<file path="config.mk">
export PLATFORM = ihp-sg13g2
export DESIGN_NAME = demux1_16_pipe
export DESIGN_NICKNAME = d
export VERILOG_FILES = /design/src/rtl/demux1_16_pipe.sv
export SDC_FILE = /design/constraint.sdc
export NUM_CORES = 1
export LEC_CHECK = 0
export ABC_AREA = 1
export BUFFER_PORTS_ARGS = -buffer_cell sg13g2_buf_2
export CAP_MARGIN = 20
export CORE_UTILIZATION = 60
export CTS_BUF_LIST = sg13g2_buf_2
export CTS_CLUSTER_DIAMETER = 120
export DETAILED_ROUTE_END_ITERATION = 10
export PLACE_DENSITY = 0.92
export SYNTH_ARGS = -nofsm -noshare
export SYNTH_HDL_FRONTEND = slang
export SYNTH_SLANG_ARGS = --single-unit
</file>
<file path="constraint.sdc">
create_clock -name clk -period 1.1 [get_ports clk]
set_input_delay 0.22 -clock clk [delete_from_list [all_inputs] [get_ports clk]]
set_output_delay 0.22 -clock clk [all_outputs]
set_load 0.02 [all_outputs]
</file>
<file path="src/rtl/demux1_16_pipe.sv">
// demux1_16_pipe: four-stage registered 1:2 split tree routing one word per cycle to 16 sticky channels
module demux1_16_pipe #(
  parameter int DATA_W = 8
) (
  input  logic                   clk,
  input  logic                   rst_n,
  input  logic                   in_valid,
  input  logic [DATA_W-1:0]      in_data,
  input  logic [3:0]             select,
  input  logic [15:0]            ack,
  input  logic                   clr_ovr,
  output logic [16*DATA_W-1:0]   out_data,
  output logic [15:0]            out_valid,
  output logic [15:0]            pending,
  output logic [15:0]            overrun,
  output logic                   busy
);
  // Stage n keeps a one-hot branch valid of width 2^n; only one word is ever in a stage, so data is shared
  logic [1:0]            v1_q, v1_d;
  logic [3:0]            v2_q, v2_d;
  logic [7:0]            v3_q, v3_d;
  logic [15:0]           v4_q, v4_d;
  logic [DATA_W-1:0]     d1_q, d1_d, d2_q, d2_d, d3_q, d3_d, d4_q, d4_d;
  logic [2:0]            s1_q, s1_d;
  logic [1:0]            s2_q, s2_d;
  logic                  s3_q, s3_d;
  logic [16*DATA_W-1:0]  out_data_q, out_data_d;
  logic [15:0]           out_valid_q, out_valid_d;
  logic [15:0]           pending_q, pending_d;
  logic [15:0]           overrun_q, overrun_d;

  always_comb begin
    v1_d = {in_valid & select[3], in_valid & ~select[3]};
    d1_d = in_data;
    s1_d = select[2:0];
    v2_d = '0;
    for (int b = 0; b < 2; b++) v2_d[2*b +: 2] = {v1_q[b] & s1_q[2], v1_q[b] & ~s1_q[2]};
    d2_d = d1_q;
    s2_d = s1_q[1:0];
    v3_d = '0;
    for (int b = 0; b < 4; b++) v3_d[2*b +: 2] = {v2_q[b] & s2_q[1], v2_q[b] & ~s2_q[1]};
    d3_d = d2_q;
    s3_d = s2_q[0];
    v4_d = '0;
    for (int b = 0; b < 8; b++) v4_d[2*b +: 2] = {v3_q[b] & s3_q, v3_q[b] & ~s3_q};
    d4_d = d3_q;
    out_valid_d = v4_q;
    out_data_d = out_data_q;
    for (int k = 0; k < 16; k++)
      out_data_d[k*DATA_W +: DATA_W] = v4_q[k] ? d4_q : out_data_q[k*DATA_W +: DATA_W];
    // A delivery beats a same-edge ack: the ack consumes the old word, the new one stays pending
    pending_d = v4_q | (pending_q & ~ack);
    overrun_d = (v4_q & pending_q & ~ack) | (overrun_q & {16{~clr_ovr}});
  end

  always_ff @(posedge clk) begin
    if (!rst_n) begin
      v1_q <= '0;
      v2_q <= '0;
      v3_q <= '0;
      v4_q <= '0;
      d1_q <= '0;
      d2_q <= '0;
      d3_q <= '0;
      d4_q <= '0;
      s1_q <= '0;
      s2_q <= '0;
      s3_q <= 1'b0;
      out_data_q <= '0;
      out_valid_q <= '0;
      pending_q <= '0;
      overrun_q <= '0;
    end else begin
      v1_q <= v1_d;
      v2_q <= v2_d;
      v3_q <= v3_d;
      v4_q <= v4_d;
      d1_q <= d1_d;
      d2_q <= d2_d;
      d3_q <= d3_d;
      d4_q <= d4_d;
      s1_q <= s1_d;
      s2_q <= s2_d;
      s3_q <= s3_d;
      out_data_q <= out_data_d;
      out_valid_q <= out_valid_d;
      pending_q <= pending_d;
      overrun_q <= overrun_d;
    end
  end

  assign out_data = out_data_q;
  assign out_valid = out_valid_q;
  assign pending = pending_q;
  assign overrun = overrun_q;
  assign busy = |{v1_q, v2_q, v3_q, v4_q};
endmodule
</file>
==> Yosys cells after proc, flatten, opt, wreduce, memory -nomap -nowiden <==
Index checks and enable logic that the tools add are counted.
{ "word_totals": {"in_bits": 32, "output_inout_bits": 177, "register_bits": 244} }
{ "classes": {"n_bitwise": 42, "n_reduce_logical": 1} }
{ "ops": {"columns": ["operator", "n"], "rows": [
  ["16-bit bitwise AND", 4],
  ["16-bit OR", 2],
  ["1-bit bitwise AND", 30],
  ["30-bit OR reduction", 1],
  ["16-bit inverter", 1],
  ["1-bit inverter", 5]
]} }

==> Longest topological paths before layout <==
Gate-level depths: netlist of run 1.
{ "logic_depth": {"depth_word": 3, "mapped_depth": 7} }

==> Worst setup path before layout of run 1 <==
Ideal clock, no wire load.
{ "synth_timing": {"kind": "reg2out", "startpoint": "reg v4_q[2], in the netlist out_valid_d[2]", "endpoint": "out busy", "required_time_ns": 0.880, "path_stages_with_launch": 8, "n_path_buf": 1, "t_arrival_ns": 0.597, "setup_slack_ns": 0.283, "cell_sequence": "dfrbpq_1 > buf_16 > inv_1 > nand2_1 > nor2_2 > nand2_2 > nor2_2 > nand2_2"} }
{ "synth_between": {"elab_chain_cells": 1} }
{ "synth_lines": {"columns": ["element", "line_no", "source"], "rows": [
  ["start, declared", "22", "logic [15:0] v4_q, v4_d;"],
  ["start signal, assigned", "77", "v4_q <= v4_d;"],
  ["30-bit OR reduction", "96", "assign busy = |{v1_q, v2_q, v3_q, v4_q};"],
  ["end, declared", "16", "output logic busy"]
]} }
Every way passes these cells.

==> Worst setup path in the final report of run 1 <==
{ "layout_timing": {"startpoint": "reg v3_q[0]", "endpoint": "out busy"} }
{ "layout_between": {"elab_chain_cells": 1} }
{ "layout_lines": {"columns": ["element", "line_no", "source"], "rows": [
  ["start, declared", "21", "logic [7:0] v3_q, v3_d;"],
  ["start signal, assigned", "76", "v3_q <= v3_d;"],
  ["30-bit OR reduction", "96", null]
]} }
Every way passes these cells.

==> impl_results.md, run 1 <==
- Yosys top cell by area: dfrbpq_1
- Startpoint Class: flop
- Cell count after synthesis: 868
- Mean Syn Cell Area: 20.73 um^2
- Commonest cells after routing, fill and taps aside: 264 x buf_2, 244 x tiehi, 229 x dfrbpq_1
- Peak VDD IR: 5.627 mV
- Tcrit/Tclk final: 120.2%
- Core Rows: 45
- FMAX: 756.6 MHz
- Final Core Density: 75.80%
- Max-slew violations: 0
- Post-synthesis sequential area ratio: 66.44%
- Pleak: 590.5 nW
- Drt pass-1 iters: 4
- DR vias/cell: 5.313
- Hold Crit Class: reg -> reg
- Starting Density: 61.21%
- Remaining DRCs: 0
- Hold Fails Final Rpt: 0
- FF+latch count, synth: 244
- Synth-to-Final Area Change: 23.83%
- N_taps: 0
- Max clock buf depth: 3
- Wirelength per Cell: 26.15 um
- Yosys warns: 1
- Worst EP arrival: 1100 ps
- Clock buffer count from CTS: 40
- Gr usage total: 11.17%
- Htree depth: 3
- Slew headroom: 87.34%
- First DRT Iteration DRCs: 396
- Clock sinks: 244
- Clk slew on worst S/H paths: 90 ps
- Die height: 208.2 um
- Grt ovf: 0
- Max-cap violations: 0
- GPL Wtd Cong: 0.4936
- Io pins: 209
- Post-synthesis cell area: 17990 um^2
- Post-placement cell count: 1358
- Final setup fails: 10
- Final Non-Filler Cells: 1450
- Initial antenna violation count: 0
- Storage element area: 11980 um^2
- Port bufs: 208
- Core area: 29390 um^2
- Tightest Pin Transition: 317.3 ps
- Die X: 208.2 um
- Unrepaired setup endpoints after global routing: true
- First-pass GRT wire length: 55230 um
- Pre-CTS WS: 67.25 ps
- Final #Nets: 1482
- Vias in the first global route: 7497
- Fillers: 1182
- Cell variety after synth: 21
- Failing checks: setup timing
- Pwr/cell area: 672.7 nW/um^2
- Critical path class: reg -> out
- Root buf cell: buf_2
- DRT Wirelength: 37920 um
- Yosys top cell area share: 66.44%
- Data required time of the worst path: 880 ps
- Detail Placement HPWL: 27500 um
- Largest cells by area after synthesis: dfrbpq_1 66%, o21ai_1 7.3%, a21oi_1 6.5%
- Share of layout cells above drive strength 1: 25.93%
- Die area: 43330 um^2
- Inserted Diodes: 0
- Clock Skew: 32.04 ps
- Largest net degree at the start of global routing: 9
- Antenna-violating nets left: 0
- Status: complete, but fails checks
- Worst setup margin: -221.7 ps
- Vias: 7704
- CP max FO: 3
- Skew-Pair Late Insertion Delay: 430 ps
- Tmin final: 1322 ps
- Max-fanout violation count: 0
- Footprint of the multi-input gates: 3912 um^2
- Commonest non-fill, non-tap cell in the layout: buf_2
- CTS tree: done
- CP endpoint kind: output pin
[synthesized netlist by cell type]
| cell | n |
|---|---|
| nor3_2 | 1 |
| a21oi_1 | 128 |
| buf_2 | 9 |
| buf_16 | 7 |
| nor2_2 | 4 |
| nand2_1 | 65 |
| nor2_1 | 23 |
| dfrbpq_1 | 244 |
| and3_1 | 1 |
| buf_8 | 35 |
| nand3_1 | 33 |
| nand2b_1 | 1 |
| buf_4 | 16 |
| tiehi | 1 |
| o21ai_1 | 144 |
| nor3_1 | 12 |
| nand2_2 | 21 |
| inv_4 | 2 |
| inv_1 | 91 |
| inv_2 | 28 |
| nand2b_2 | 2 |
[critical path, stage by stage, from the launching register on]
cell and delay [ps]:
dfrbpq_1 210, inv_2 50, nand2_2 50, nor2_2 70, nand2_2 70, nor2_2 80, nand2_2 70, buf_8 90
[area by class of cell]
cell class                      count  area share [%]
Sequential cell                   244           53.77
Multi-Input combinational cell    435           17.56
Timing Repair Buffer              364           15.67
Tie cell                          244           7.949
Inverter                          121           3.331
Clock buffer                       41           1.670
Clock inverter                      1         0.04886
[kinds of logic after synthesis]
kind of cell	share of synthesized area (%)
buffers and inverters	12.10
other	0.04034
AND/OR/NAND/NOR	7.705
flip-flops	66.44
AO/OA/AOI/OAI	13.72
[final timing paths]
check	from	to	slack (ps)	cells after the start
min	d3_q[1]	d4_q[1]	240	2
max reg2reg	out_valid_d[11]	out_data[92]	-140	11
max	v3_q[0]	busy	-220	7
min reg2reg	d3_q[1]	d4_q[1]	240	2
[through the flow]
stage                     hold WS (ps)  power (W)  area, um^2  setup TNS [ps]
after detailed placement         243.3    0.01258       21080               0
after CTS                       0.8690    0.01493       22080          -221.4
after global routing             237.1    0.01533       22280           -1438
after global placement           242.9    0.01257       21080               0
after floorplan                  236.3    0.01254       19760               0
final                            241.2    0.01499       22280          -887.3
[state kept, by name, indices dropped and copies added, names as in the netlist, 2 cells and up]
name         cells
out_data       128
out_valid       16
out_valid_d     16
overrun         16
pending         16
d1_q             8
d2_q             8
d3_q             8
d4_q             8
v3_q             8
v2_q             4
s1_q             3
s2_q             2
v1_q             2
[report_power, final]
| group | internal, W | total (W) | switching (W) |
|---|---|---|---|
| combinational | 0.000182 | 0.000499 | 0.000317 |
| clock | 0.000758 | 0.00258 | 0.00182 |
| sequential | 0.0119 | 0.0119 | 0.0000157 |
[repair_timing]
item / 4_1_cts / 5_1_grt
setup endpoints to repair: 1 / 7
setup buffers: 9 / 9
hold buffers: 28 / 4
hold endpoints to repair: 39 / 6
gates resized for setup: 32 / 22
pin swaps: 9 / 7
[metal layers]
layer	vias up	track usage, %	wire [um]
Metal1	3916	-	-
Metal2	3543	31.31	22090
Metal3	243	15.12	14380
Metal4	2	0	1444
Metal5	-	0	14
Power figures use the tool's default switching activity.
==> run 2, diff against run 1 <==
--- a/config.mk
+++ b/config.mk
@@ -5,14 +5,13 @@
 export SDC_FILE = /design/constraint.sdc
 export NUM_CORES = 1
 export LEC_CHECK = 0
-export ABC_AREA = 1
 export BUFFER_PORTS_ARGS = -buffer_cell sg13g2_buf_2
 export CAP_MARGIN = 20
 export CORE_UTILIZATION = 60
 export CTS_BUF_LIST = sg13g2_buf_2
 export CTS_CLUSTER_DIAMETER = 120
 export DETAILED_ROUTE_END_ITERATION = 10
-export PLACE_DENSITY = 0.92
+export PLACE_DENSITY = 0.91
 export SYNTH_ARGS = -nofsm -noshare
 export SYNTH_HDL_FRONTEND = slang
 export SYNTH_SLANG_ARGS = --single-unit
==> run 2 against run 1 <==
  * The flow still finishes with violations (setup timing)
  * Largest cell class unchanged
  * Fmax fell by 8.8%
  * Die area grew 1.9%
  * Highest routed layer is now Metal4
  * Clock-buffer cell count unchanged
==> impl_results.md, run 2 <==
- Status: complete, but fails checks
- Failing checks: setup timing
- Flop pwr share: 79.9%
- CP max FO: 4
- Tightest Pin Transition: 244.2 ps
- Core Rows: 45
- Post-synthesis cell area: 18410 um^2
- First-pass GRT wire length: 51010 um
- Pwr/cell area: 660.5 nW/um^2
- Synth-to-Final Area Change: 22.52%
- FF-to-FF Start: out_valid_d[6]
- Vias in the first global route: 6754
- CP endpoint kind: output pin
- Critical path class: reg -> out
- Commonest cells after routing, fill and taps aside: 261 x buf_2, 244 x tiehi, 235 x dfrbpq_1
- Max-slew violations: 0
- Commonest non-fill, non-tap cell in the layout: buf_2
- Reg2reg setup slack: 90 ps
- Share of layout cells above drive strength 1: 22.32%
- Mean Syn Cell Area: 24.74 um^2
- Remaining DRCs: 0
- Cell variety after synth: 21
- Die area: 44160 um^2
- Io pins: 209
- Internal power: 0.01282 W
- Metal2 wire length: 19780 um
- Final #Nets: 1336
- DR vias/cell: 4.923
- Largest cells by area after synthesis: dfrbpq_1 65%, mux2_1 13%, and2_1 10%
- Peak VDD IR: 7.860 mV
- Wirelength per Cell: 26.68 um
- N_taps: 0
- Initial antenna violation count: 0
- Yosys top cell area share: 64.95%
- Worst hold path cell count: 4
- Largest net degree at the start of global routing: 9
- Metal3 WL post-DR: 14290 um
- Htree depth: 3
- Cell count after synthesis: 744
- Startpoint Class: flop
- Hold Crit Class: in -> reg
- Max reg flops: 128
- Combinational power share: 2.8%
- Hold Fails Final Rpt: 0
- Clock sinks: 244
- Antenna-violating nets left: 0
- Clk pwr share: 17.2%
- Core area: 29720 um^2
- Grt ovf: 0
- Critical Path Sink: busy
- Worst setup margin: -348.6 ps
- Worst EP arrival: 1230 ps
- Gr usage total: 10.14%
- Post-placement cell count: 1234
- Max-cap violations: 0
- Commonest cells in the netlist: 244 x dfrbpq_1, 208 x and2_1, 127 x mux2_1
- Starting Density: 61.93%
- Post-synthesis sequential area ratio: 64.95%
- FF+latch count, synth: 244
- Crit. Startpoint: out_valid_d[14]
- Max-fanout violation count: 0
- Placed cell areas: 21700 um^2
- Clock Skew: 32.25 ps
- Drt pass-1 iters: 4
- Clk slew on worst S/H paths: 90 ps
- Slew headroom: 90.26%
- Root buf cell: buf_2
- Inserted Diodes: 0
- Yosys top cell by area: dfrbpq_1
- Detail Placement HPWL: 26780 um
- CTS tree: done
- First DRT Iteration DRCs: 282
- DRT Wirelength: 34790 um
- Pre-CTS WS: 80.79 ps
- Count leader, synth: dfrbpq_1
- Final Non-Filler Cells: 1304
- Skew-Pair Late Insertion Delay: 440 ps
- Post-route cell area: 22550 um^2
- Unrepaired setup endpoints after global routing: true
- Max clock buf depth: 3
- Final setup fails: 1
- Switching power: 0.002076 W
- Die height: 210.1 um
- Hold Slack: 59.83 ps
- Ys flop type: dfrbpq_1
- Port bufs: 208
- Switching share of power: 13.94%
- Clock buffer count from CTS: 40
- Worst R2R Path Depth: 5
- Tmin final: 1449 ps
- Tcrit/Tclk final: 131.7%
- Die X: 210.1 um
- Yosys warns: 1
- Reg2reg end: out_data[52]
- Data required time of the worst path: 880 ps
- Routed wl Metal4: 729 um
- Pwr Total: 0.01489 W
- GPL Wtd Cong: 0.5717
- Vias: 6420
- FMAX: 690.3 MHz
- Pleak: 592.7 nW
[run 2: cell type report]
cell class | instances | area [um^2]
clock inverters | 1 | 10.89
multi-input cells | 422 | 5118
flip-flops and latches | 244 | 11970
fillers | 1189 | 7171
clock buffers | 41 | 372.0
repair buffers | 335 | 3213
tie cells | 244 | 1771
inverters | 17 | 94.35
[run 2: kinds of logic after synthesis]
group	after synthesis	synth area share [%]
AND/OR/NAND/NOR	262	13.43
buffers and inverters	77	7.226
other	1	0.03943
flip-flops	244	64.95
multiplexers	128	12.63
AO/OA/AOI/OAI	32	1.732
[run 2: how the worst min path moves through the flow]
stage / start / slack (ps) / endpoint
after floorplan: d2_q[3] / 240 / d3_q[3]
after detailed placement: d3_q[3] / 250 / d4_q[3]
after CTS: ack[12] / 2 / overrun[12]
final: ack[15] / 60 / overrun[15]
after global routing: ack[14] / 4 / overrun[14]
after global placement: d1_q[7] / 250 / d2_q[7]
[run 2: what timing repair did]
action | CTS | global route
gates resized for setup | 3 | 7
setup endpoints to repair | 1 | 4
setup buffers | 1 | 0
hold buffers | 17 | 10
hold endpoints to repair | 17 | 15
pin swaps | 3 | 2
[run 2: routing by layer]
metal,part of all wire (%),GRT usage (%),up-vias
Metal2,57,26.59,2825
Metal1,-,-,3488
Metal5,0,0,-
Metal4,2.1,0.1700,0
Metal3,41,15.12,107
[run 2: power groups by stage]
stage	clock network (W)	logic [W]	registers, W
global placement	0	0.000333	0.0122
floorplan	0	0.000304	0.0122
global route	0.00289	0.000467	0.0119
detailed placement	0	0.000338	0.0122
CTS	0.00258	0.000375	0.0119
finish	0.00257	0.000420	0.0119
[run 2: metrics by stage]
step,util [%],setup TNS [ps]
CTS,75.27,-359.2
finish,75.87,-348.6
global route,75.87,-442.2
floorplan,-,0
global placement,73.01,0
detailed placement,73.01,0
[run 2: critical path, stage by stage (launching register included)]
cell and delay [ps]:
dfrbpq_2 230, nor4_2 160, nand4_1 150, or2_1 160, buf_2 110
==> run 3, diff against run 2 <==
--- a/config.mk
+++ b/config.mk
@@ -5,7 +5,7 @@
 export SDC_FILE = /design/constraint.sdc
 export NUM_CORES = 1
 export LEC_CHECK = 0
-export BUFFER_PORTS_ARGS = -buffer_cell sg13g2_buf_2
+export BUFFER_PORTS_ARGS = -buffer_cell sg13g2_buf_4
 export CAP_MARGIN = 20
 export CORE_UTILIZATION = 60
 export CTS_BUF_LIST = sg13g2_buf_2
==> run 3 against run 2 <==
  * The flow still finishes with violations (setup timing)
  * Die area is the same
  * Sequential power is essentially flat
  * Cell count grew 0.15%
  * Flip-flop and latch count is the same
  * Via count shrank 0.23%
  * Power grew 0.39%
  * Hold slack lost 4.0 ps
  * Global-route usage grew 0.52 points
  * Clock-buffer cell count is the same
  * Wire length grew 4.5%
  * Critical path type unchanged
  * Largest cell class unchanged
==> impl_results.md, run 3 (synthesized netlist as in run 2, its figures left out) <==
- Status: complete, but fails checks
- Failing checks: setup timing
- Peak VDD IR: 6.444 mV
- Metal3 WL post-DR: 15040 um
- Pre-CTS WS: 51.10 ps
- CP max FO: 2
- Port bufs: 208
- Die area: 44160 um^2
- Top Layer Used: Metal5
- Unrepaired setup endpoints after global routing: true
- CTS tree: done
- Core Rows: 45
- Hold Fails Final Rpt: 0
- FMAX: 670.5 MHz
- Commonest non-fill, non-tap cell in the layout: tiehi
- Worst path slowest cell: dfrbpq_2
- Wirelength per Cell: 27.85 um
- N_taps: 0
- Final #Nets: 1338
- Metal2 wire length: 20100 um
- Clk pwr share: 17.3%
- Clock sinks: 244
- Clock buffer count from CTS: 40
- Starting Density: 61.93%
- Core area: 29720 um^2
- Slowest Stage Delay on Critical Path: 220 ps
- GPL Wtd Cong: 0.5573
- Fillers: 1092
- Startpoint Class: flop
- Pleak: 561.6 nW
- Flop pwr share: 79.6%
- Largest net degree at the start of global routing: 9
- Gr usage total: 10.67%
- Max-fanout violation count: 0
- Slew headroom: 90.20%
- Tightest Pin Transition: 245.6 ps
- Data required time of the worst path: 880 ps
- Synth-to-Final Area Change: 28.83%
- Tcrit/Tclk final: 135.6%
- Skew-Pair Late Insertion Delay: 420 ps
- DRT Wirelength: 36370 um
- Pwr/cell area: 630.5 nW/um^2
- First DRT Iteration DRCs: 317
- Clock Skew: 32.16 ps
- Grt ovf: 0
- Switching share of power: 14.10%
- Max clock buf depth: 3
- Clk slew on worst S/H paths: 90 ps
- Detail Placement HPWL: 27560 um
- Commonest cells after routing, fill and taps aside: 244 x tiehi, 220 x dfrbpq_1, 209 x buf_4
- Worst setup margin: -391.3 ps
- Vias in the first global route: 6789
- Io pins: 209
- Die X: 210.1 um
- First-pass GRT wire length: 53210 um
- Inserted Diodes: 0
- Drt pass-1 iters: 4
- Vias: 6405
- Internal power: 0.01284 W
- Initial antenna violation count: 0
- Final setup fails: 1
- Worst path cell trace: nor4_2 > nand4_1 > or2_1 > buf_4
- Root buf cell: buf_2
- Antenna-violating nets left: 0
- Max-slew violations: 0
- Tmin final: 1491 ps
- Critical path class: reg -> out
- Routed wl Metal4: 1189 um
- Switching power: 0.002109 W
- Worst EP arrival: 1270 ps
- Remaining DRCs: 0
- Combinational power share: 3.1%
- Max-cap violations: 0
- Htree depth: 3
- CP endpoint kind: output pin
- Setup TNS Final: -391.3 ps
- Hold Slack: 55.78 ps
- Die height: 210.1 um
- Hold Crit Class: in -> reg
- Share of layout cells above drive strength 1: 23.28%
- Max reg flops: 128
- DR vias/cell: 4.904
run 3: power groups by stage:
stage / registers (W) / clock network, W / logic (W)
5_1_grt: 0.0119 / 0.00291 / 0.000504
2_1_floorplan: 0.0122 / 0 / 0.000304
6_report: 0.0119 / 0.00259 / 0.000456
3_5_place_dp: 0.0122 / 0 / 0.000364
4_1_cts: 0.0119 / 0.00257 / 0.000400
3_3_place_gp: 0.0122 / 0 / 0.000356
run 3: per-stage QoR:
step | cells | power [W] | area, um^2 | util, %
4_1_cts | 1292 | 0.01487 | 23460 | 78.94
2_1_floorplan | 987 | 0.01250 | 20170 | -
3_5_place_dp | 1232 | 0.01256 | 22790 | 76.69
6_report | 1306 | 0.01495 | 23710 | 79.79
5_1_grt | 1306 | 0.01529 | 23710 | 79.79
3_3_place_gp | 1231 | 0.01255 | 22780 | 76.66
run 3: critical path, delay by kind of cell, from the launching register on:
kind	cells	cell delay, ps
flip-flops	1	220
buffers and inverters	1	100
AND/OR/NAND/NOR	3	540
run 3: per-layer routing:
metal / vias up / global-route usage, %
Metal5: - / 0
Metal4: 2 / 0.2000
Metal3: 100 / 15.93
Metal2: 2808 / 27.89
Metal1: 3495 / -
run 3: path summary, 6_finish.rpt:
path | start | endpoint | slack (ps) | cells after the start
setup / recovery | v3_q[3] | busy | -390 | 4
hold reg to reg | d2_q[5] | d3_q[5] | 260 | 1
setup reg to reg | out_valid_d[12] | out_data[98] | 70 | 4
hold / removal | ack[8] | overrun[8] | 60 | 4
run 3: what timing repair did:
| action | 4_1_cts | 5_1_grt |
|---|---|---|
| gates resized for setup | 7 | 18 |
| setup buffers | 2 | 2 |
| hold endpoints to repair | 13 | 21 |
| endpoints found under the setup margin | 1 | 11 |
| hold buffers | 16 | 12 |
| pin swaps | 3 | 5 |
run 3: final cells by class:
type	count	area (um^2)	area share, %
Timing Repair Buffer	337	4353	18.36
Sequential cell	244	12000	50.59
Clock buffer	41	372.0	1.569
Tie cell	244	1771	7.468
Inverter	17	94.35	0.3979
Multi-Input combinational cell	422	5115	21.57
Clock inverter	1	10.89	0.04591
